--- src/rtl/led_scan_pkg.sv ---
// Shared types and bus-field positions for the LED scan-bus receiver.
//   ROWS/COLS          : board geometry (16x16)
//   ROW_HI..GRN_HI     : bit positions of the row/red/green fields in the 36-bit bus word
//   pixel_frame_t      : one colour plane, indexed [c][r]
//   state_t            : framing FSM states
//   write_col()        : drops one bus column word into row r of a frame
package led_scan_pkg;

    localparam int ROWS   = 16;
    localparam int COLS   = 16;
    localparam int ROW_HI = 35;
    localparam int ROW_LO = 32;
    localparam int RED_HI = 31;
    localparam int GRN_HI = 15;

    typedef logic [15:0][15:0] pixel_frame_t;

    typedef enum logic {
        HUNT    = 1'b0,
        CAPTURE = 1'b1
    } state_t;

    // The bus carries column 0 in its MSB, so bit 15-c of the field is pixel c.
    function automatic pixel_frame_t write_col(input pixel_frame_t frame,
                                               input logic [3:0]   row,
                                               input logic [15:0]  bits);
        pixel_frame_t f;
        f = frame;
        for (int c = 0; c < COLS; c++) begin
            f[c][row] = bits[15-c];
        end
        return f;
    endfunction

endpackage

--- src/rtl/led_scan_row_settle.sv ---
// Input conditioning for the scan bus: 2-flop synchroniser followed by a
// stability counter. Emits one capture strobe per settled bus word.
//   clk, rst_n   : clock, synchronous active-low reset
//   bus_in       : raw 36-bit scan bus
//   cap_stb      : 1-cycle capture strobe, word held SETTLE cycles
//   cap_row/red/grn : fields of the word being captured (valid with cap_stb)
//   row_changed  : capture whose row differs from the previously captured row
module led_scan_row_settle
    import led_scan_pkg::*;
#(
    parameter int SETTLE = 2
) (
    input  logic        clk,
    input  logic        rst_n,
    input  logic [35:0] bus_in,
    output logic        cap_stb,
    output logic [3:0]  cap_row,
    output logic [15:0] cap_red,
    output logic [15:0] cap_grn,
    output logic        row_changed
);

    localparam int CW = $clog2(SETTLE + 1);

    // sync_q[1] is the synchronised word; sync_q[0] is the word it takes next.
    logic [1:0][35:0] sync_q, sync_d;
    logic [CW-1:0]    cnt_q, cnt_d;
    logic [3:0]       last_row_q, last_row_d;
    logic             stable;

    always_comb begin
        sync_d     = {sync_q[0], bus_in};
        stable     = (sync_q[0] == sync_q[1]);
        cnt_d      = cnt_q;
        last_row_d = last_row_q;

        // Counter parks at SETTLE so a held word is captured only once.
        if (!stable)                  cnt_d = '0;
        else if (cnt_q != CW'(SETTLE)) cnt_d = cnt_q + 1'b1;

        cap_stb     = stable && (cnt_q == CW'(SETTLE - 1));
        cap_row     = sync_q[1][ROW_HI:ROW_LO];
        cap_red     = sync_q[1][RED_HI -: 16];
        cap_grn     = sync_q[1][GRN_HI -: 16];
        row_changed = cap_stb && (cap_row != last_row_q);

        if (cap_stb) last_row_d = cap_row;
    end

    always_ff @(posedge clk) begin
        if (!rst_n) begin
            sync_q     <= '0;
            cnt_q      <= '0;
            last_row_q <= '0;
        end else begin
            sync_q     <= sync_d;
            cnt_q      <= cnt_d;
            last_row_q <= last_row_d;
        end
    end

endmodule

--- src/rtl/led_scan_decoder.sv ---
// Receive side of the 16x16 red/green LED scan bus. Rebuilds both colour
// planes in a shadow buffer and publishes them once per in-order scan.
//   CLK, RST     : clock, synchronous active-low reset
//   GPIO_1       : scan bus {row[3:0], red[15:0], grn[15:0]}
//   RedPixels/GrnPixels : last committed frames, indexed [c][r]
//   FrameValid   : a frame has been committed since reset
//   FrameStrobe  : 1-cycle pulse per commit
//   FrameCount   : commits mod 256
//   SeqError     : sticky out-of-order row flag
//   Stalled      : no row change for 2**TIMEOUT_W cycles
module led_scan_decoder
    import led_scan_pkg::*;
#(
    parameter int SETTLE    = 2,
    parameter int TIMEOUT_W = 20
) (
    input  logic               CLK,
    input  logic               RST,
    input  logic [35:0]        GPIO_1,
    output logic [15:0][15:0]  RedPixels,
    output logic [15:0][15:0]  GrnPixels,
    output logic               FrameValid,
    output logic               FrameStrobe,
    output logic [7:0]         FrameCount,
    output logic               SeqError,
    output logic               Stalled
);

    localparam logic [TIMEOUT_W:0] TO_MAX = {1'b1, {TIMEOUT_W{1'b0}}};

    logic        cap_stb, row_changed;
    logic [3:0]  cap_row;
    logic [15:0] cap_red, cap_grn;

    led_scan_row_settle #(.SETTLE(SETTLE)) u_settle (
        .clk         (CLK),
        .rst_n       (RST),
        .bus_in      (GPIO_1),
        .cap_stb     (cap_stb),
        .cap_row     (cap_row),
        .cap_red     (cap_red),
        .cap_grn     (cap_grn),
        .row_changed (row_changed)
    );

    state_t             state_q, state_d;
    logic [3:0]         last_row_q, last_row_d;
    pixel_frame_t       sh_red_q, sh_red_d, sh_grn_q, sh_grn_d;
    pixel_frame_t       red_q, red_d, grn_q, grn_d;
    logic               commit_q, commit_d;
    logic               valid_q, valid_d;
    logic               strobe_q, strobe_d;
    logic [7:0]         count_q, count_d;
    logic               seqerr_q, seqerr_d;
    logic [TIMEOUT_W:0] to_q, to_d;
    logic [3:0]         exp_row;

    always_comb begin
        state_d    = state_q;
        last_row_d = last_row_q;
        sh_red_d   = sh_red_q;
        sh_grn_d   = sh_grn_q;
        red_d      = red_q;
        grn_d      = grn_q;
        commit_d   = 1'b0;
        valid_d    = valid_q;
        strobe_d   = 1'b0;
        count_d    = count_q;
        seqerr_d   = seqerr_q;
        to_d       = to_q;
        exp_row    = last_row_q + 4'd1;

        if (cap_stb) begin
            last_row_d = cap_row;
            unique case (state_q)
                HUNT: begin
                    // Lock only on a genuine 15 -> 0 wrap.
                    if (cap_row == 4'd0 && last_row_q == 4'(ROWS - 1)) begin
                        state_d  = CAPTURE;
                        sh_red_d = write_col(sh_red_q, cap_row, cap_red);
                        sh_grn_d = write_col(sh_grn_q, cap_row, cap_grn);
                    end
                end
                CAPTURE: begin
                    if (!row_changed || cap_row == exp_row) begin
                        sh_red_d = write_col(sh_red_q, cap_row, cap_red);
                        sh_grn_d = write_col(sh_grn_q, cap_row, cap_grn);
                        // Same-row re-captures of row 15 must not re-commit.
                        if (row_changed && cap_row == 4'(ROWS - 1)) commit_d = 1'b1;
                    end else begin
                        seqerr_d = 1'b1;
                        state_d  = HUNT;
                        sh_red_d = '0;
                        sh_grn_d = '0;
                    end
                end
                default: state_d = HUNT;
            endcase
        end

        // Publish one cycle after the last row landed in the shadow buffer.
        if (commit_q) begin
            red_d    = sh_red_q;
            grn_d    = sh_grn_q;
            valid_d  = 1'b1;
            strobe_d = 1'b1;
            count_d  = count_q + 8'd1;
        end

        if (row_changed)       to_d = '0;
        else if (to_q != TO_MAX) to_d = to_q + 1'b1;
    end

    always_ff @(posedge CLK) begin
        if (!RST) begin
            state_q    <= HUNT;
            last_row_q <= '0;
            sh_red_q   <= '0;
            sh_grn_q   <= '0;
            red_q      <= '0;
            grn_q      <= '0;
            commit_q   <= 1'b0;
            valid_q    <= 1'b0;
            strobe_q   <= 1'b0;
            count_q    <= '0;
            seqerr_q   <= 1'b0;
            to_q       <= '0;
        end else begin
            state_q    <= state_d;
            last_row_q <= last_row_d;
            sh_red_q   <= sh_red_d;
            sh_grn_q   <= sh_grn_d;
            red_q      <= red_d;
            grn_q      <= grn_d;
            commit_q   <= commit_d;
            valid_q    <= valid_d;
            strobe_q   <= strobe_d;
            count_q    <= count_d;
            seqerr_q   <= seqerr_d;
            to_q       <= to_d;
        end
    end

    assign RedPixels   = red_q;
    assign GrnPixels   = grn_q;
    assign FrameValid  = valid_q;
    assign FrameStrobe = strobe_q;
    assign FrameCount  = count_q;
    assign SeqError    = seqerr_q;
    assign Stalled     = (to_q == TO_MAX);

endmodule

--- config.mk ---
export PLATFORM = asap7
export DESIGN_NAME = led_scan_decoder
export DESIGN_NICKNAME = d
export VERILOG_FILES = /design/src/rtl/led_scan_pkg.sv /design/src/rtl/led_scan_row_settle.sv /design/src/rtl/led_scan_decoder.sv
export SDC_FILE = /design/constraint.sdc
export NUM_CORES = 2
export LEC_CHECK = 0
export BUFFER_PORTS_ARGS = -buffer_cell BUFx3_ASAP7_75t_R
export CORE_MARGIN = 1.2
export CORE_UTILIZATION = 42
export CORNER = WC
export CTS_CLUSTER_DIAMETER = 25
export DETAILED_ROUTE_END_ITERATION = 16
export PLACE_DENSITY_LB_ADDON = 0.1
export SLEW_MARGIN = 20
export SYNTH_ARGS = -nofsm -noshare
export SYNTH_HDL_FRONTEND = slang
export SYNTH_SLANG_ARGS = --single-unit
--- constraint.sdc ---
# times in ps, capacitances in fF
create_clock -name CLK -period 1170 [get_ports CLK]
set_clock_uncertainty 5 [all_clocks]
set_input_delay 175.5 -clock CLK [delete_from_list [all_inputs] [get_ports CLK]]
set_output_delay 175.5 -clock CLK [all_outputs]
set_load 5 [all_outputs]
==> flow_metrics.tcl <==
set metrics [dict create \
    outcome "finished clean" \
    ioPinCount 562 \
    hold_viol_final 0 \
    synth_top_area_cell "DFFHQNx1" \
    post_drt_wl_per_cell_um 3.09 \
    detailedRoute.firstPassIterationCount 4 \
    worstPathRequired_ps 1283 \
    r2r-start "u_settle.cap_red[7]" \
    initial_utilization_pct 42.4 \
    p_int_mw 1.54 \
    cts_hold_buf 0 \
    clkSinkCount 1136 \
    final_cells 7320 \
    drcViolationCount 0 \
    swShare_pct 20.1 \
    antenna_cells 0 \
    tightestPinTransition_ps 270 \
    cts_setup_buffers 0 \
    hp-class "in2reg" \
    p_seq_share_pct 47.2 \
    path_clk_slew_ps 23 \
    synthTopCellsByArea "DFFHQNx1, OA211x2, NAND2x1" \
    crit_slowest_cell "DFFHQNx2" \
    r2r-end "sh_grn_q[198]" \
    grt_max_degree 119 \
    worstPathMaxFanout 41 \
    fp.dieArea_mm2 0.00226 \
    syn_area_um2 857 \
    synthArstFlopShare_pct 0 \
    fin_crit_sh_pct 70.2 \
    syn_inst 7285 \
    rows 166 \
    via_per_inst 8.22 \
    comb_power_share_pct 3.9 \
    tns_ps 0 \
    synth_common_cells "BUFx2, DFFHQNx1, NAND2x1" \
    slew_viol_final 0 \
    rsz0062_at_grt "false" \
    grt_pass1_vias 51181 \
    critPathLaunch "u_settle.cap_red[7]" \
    max_freq_ghz 1.22 \
    worstPathArrival_ps 935 \
    start_kind "register" \
    track_usage_pct 11.4 \
    yosys.cell_types.count 29 \
    globalplace.congestion 0.560 \
    end_kind "register" \
    synth-main-ff-cell "DFFHQNx1" \
    overflow 0 \
    min_path_cells 2 \
    die_height_um 47.6 \
    root_buffer "BUFx16f" \
    hpwl_um 14200 \
    worstSetupEndpoint "sh_grn_q[198]" \
    syn_avg_cell_area_um2 0.118 \
    yosysSeqAreaShare_pct 38.6 \
    max_slew_margin_pct 15.6 \
    port_buffers 561 \
    synth.most_common_cell "BUFx2" \
    grt_pass1_wl_um 32200 \
    cts_buffers 70 \
    die_x_um 47.6 \
    synth_seq_cells 1136 \
    htree_levels 3 \
    area_growth_pct 2.97 \
    crit_chain "XOR2x2 -> OR4x1 -> OR4x1 -> OR5x2 -> BUFx5 -> BUFx16f -> BUFx16f -> AND3x1 -> AO21x2" \
    initialDrtViolationCount 1873 \
    worstSetupPathType "reg2reg" \
    syn-num-nets 7323 \
    clk_path_buf_depth 3 \
    reg2reg_depth 9 \
    power.density_mw_per_mm2 2200 \
    ys_warn_count 1 \
    p_sw_mw 0.391 \
    wl_um 22600 \
    core_mm2 0.00202 \
    power.leakage_nw 14000 \
    fin_nets 6888 \
    cts_tree "done" \
    cts-resized-gates 0 \
    irDropWorstVdd_uv 1360 \
    drive_gt1_share_pct 32.6 \
    postRouteAntennaNets 0 \
    fin_crit_ps 822 \
    worstSkewPairLatency_ps 134 \
    setup_viol 0 \
    clockPowerShare_pct 48.9 \
    synth_top_area_share_pct 38.6 \
    slowest_delay_ps 168 \
    maxCapViolCount 0 \
    r2r_slack_ps 348 \
    detailroute.via_count 60177 \
    fillers 10262 \
    dp.cells 7159 \
]
## sequential cells by signal, summed over array words and instances, names as in the netlist
signal / count
u_settle.cap_grn: 16
u_settle.sync_d: 36
FrameStrobe: 1
sh_grn_q: 256
state_q: 1
u_settle.cap_red: 16
FrameValid: 1
GrnPixels: 256
RedPixels: 256
u_settle.cnt_q: 2
SeqError: 1
commit_q: 1
u_settle.last_row_q: 4
to_q: 21
u_settle.cap_row: 4
FrameCount: 8
sh_red_q: 256
## cell usage in the layout, fill, tap and decap left out, drive strengths merged
cell       n
AND2      54
AND3     858
AND4      53
AND5     162
AO21     641
AOI21      3
BUF      843
DFFHQN  1136
INV     1057
NAND2   1073
NAND3      1
NOR2      45
NOR3       2
OA21      33
OA211    837
OA31       1
OAI21     10
OR2        7
OR3       10
OR4       21
OR5        4
XNOR2      7
XOR2      46
## cell families after synthesis
family                 after synthesis  synth area share [%]
AO/OA/AOI/OAI                     1525                  19.2
XOR/XNOR                            53                 0.997
buffers and inverters             2281                  17.1
flip-flops                        1136                  38.6
AND/OR/NAND/NOR                   2290                  24.1
## stage by stage
stage / area (um2) / setup slack (ps) / power, mW / hold WS (ps) / utilization, %
after CTS: 873 / 380 / 1.95 / 53.1 / 43.2
after detailed placement: 831 / 388 / 1.02 / 73.4 / 41.1
after global routing: 883 / 330 / 1.98 / 59.2 / 43.7
after global placement: 831 / 392 / 1.02 / 72.5 / 41.1
after floorplan: 857 / 611 / 1.01 / 70.5 / -
final: 883 / 348 / 1.94 / 71.4 / 43.7
## power by group through the flow
stage	sequential, mW	combinational (mW)	clock, mW
5_1_grt	0.917	0.0793	0.985
2_1_floorplan	0.944	0.0678	0
3_3_place_gp	0.948	0.0731	0
3_5_place_dp	0.948	0.0737	0
6_report	0.918	0.0762	0.949
4_1_cts	0.918	0.0739	0.957
## worst min path at each step
stage	from	endpoint	slack [ps]
6_report	GPIO_1[1]	u_settle.sync_d[37]	71
5_1_grt	GPIO_1[9]	u_settle.sync_d[45]	59
4_1_cts	GPIO_1[3]	u_settle.sync_d[39]	53
3_5_place_dp	FrameValid	FrameValid	73
3_3_place_gp	FrameValid	FrameValid	72
2_1_floorplan	FrameValid	FrameValid	70
## per-layer routing
layer	part of all wire [%]	track usage, %	wire, um
M7	0	0	0
M6	0	0	0
M5	2.2	1.84	504
M4	7.6	2.32	1720
M3	48	22.6	10800
M2	42	28.6	9560
## worst max-delay path: cells and delay by family, from the launching register on
family | cells | cell delay, ps
xor gates and xnor gates | 1 | 66
AOI/OAI and AO/OA | 1 | 39
DFF | 1 | 168
and+or+nand+nor | 4 | 317
buffers and inverters | 3 | 172
## final cells by class
type	instances	area, um2	area share, %
Timing Repair Buffer	727	72.3	8.19
Clock buffer	116	40.4	4.57
Tap cell	416	12.1	1.37
Inverter	1047	45.8	5.19
Multi-Input combinational cell	3868	380	43.0
Clock inverter	10	0.846	0.0958
Sequential cell	1136	331	37.5
(Power assumes the default switching activity.)
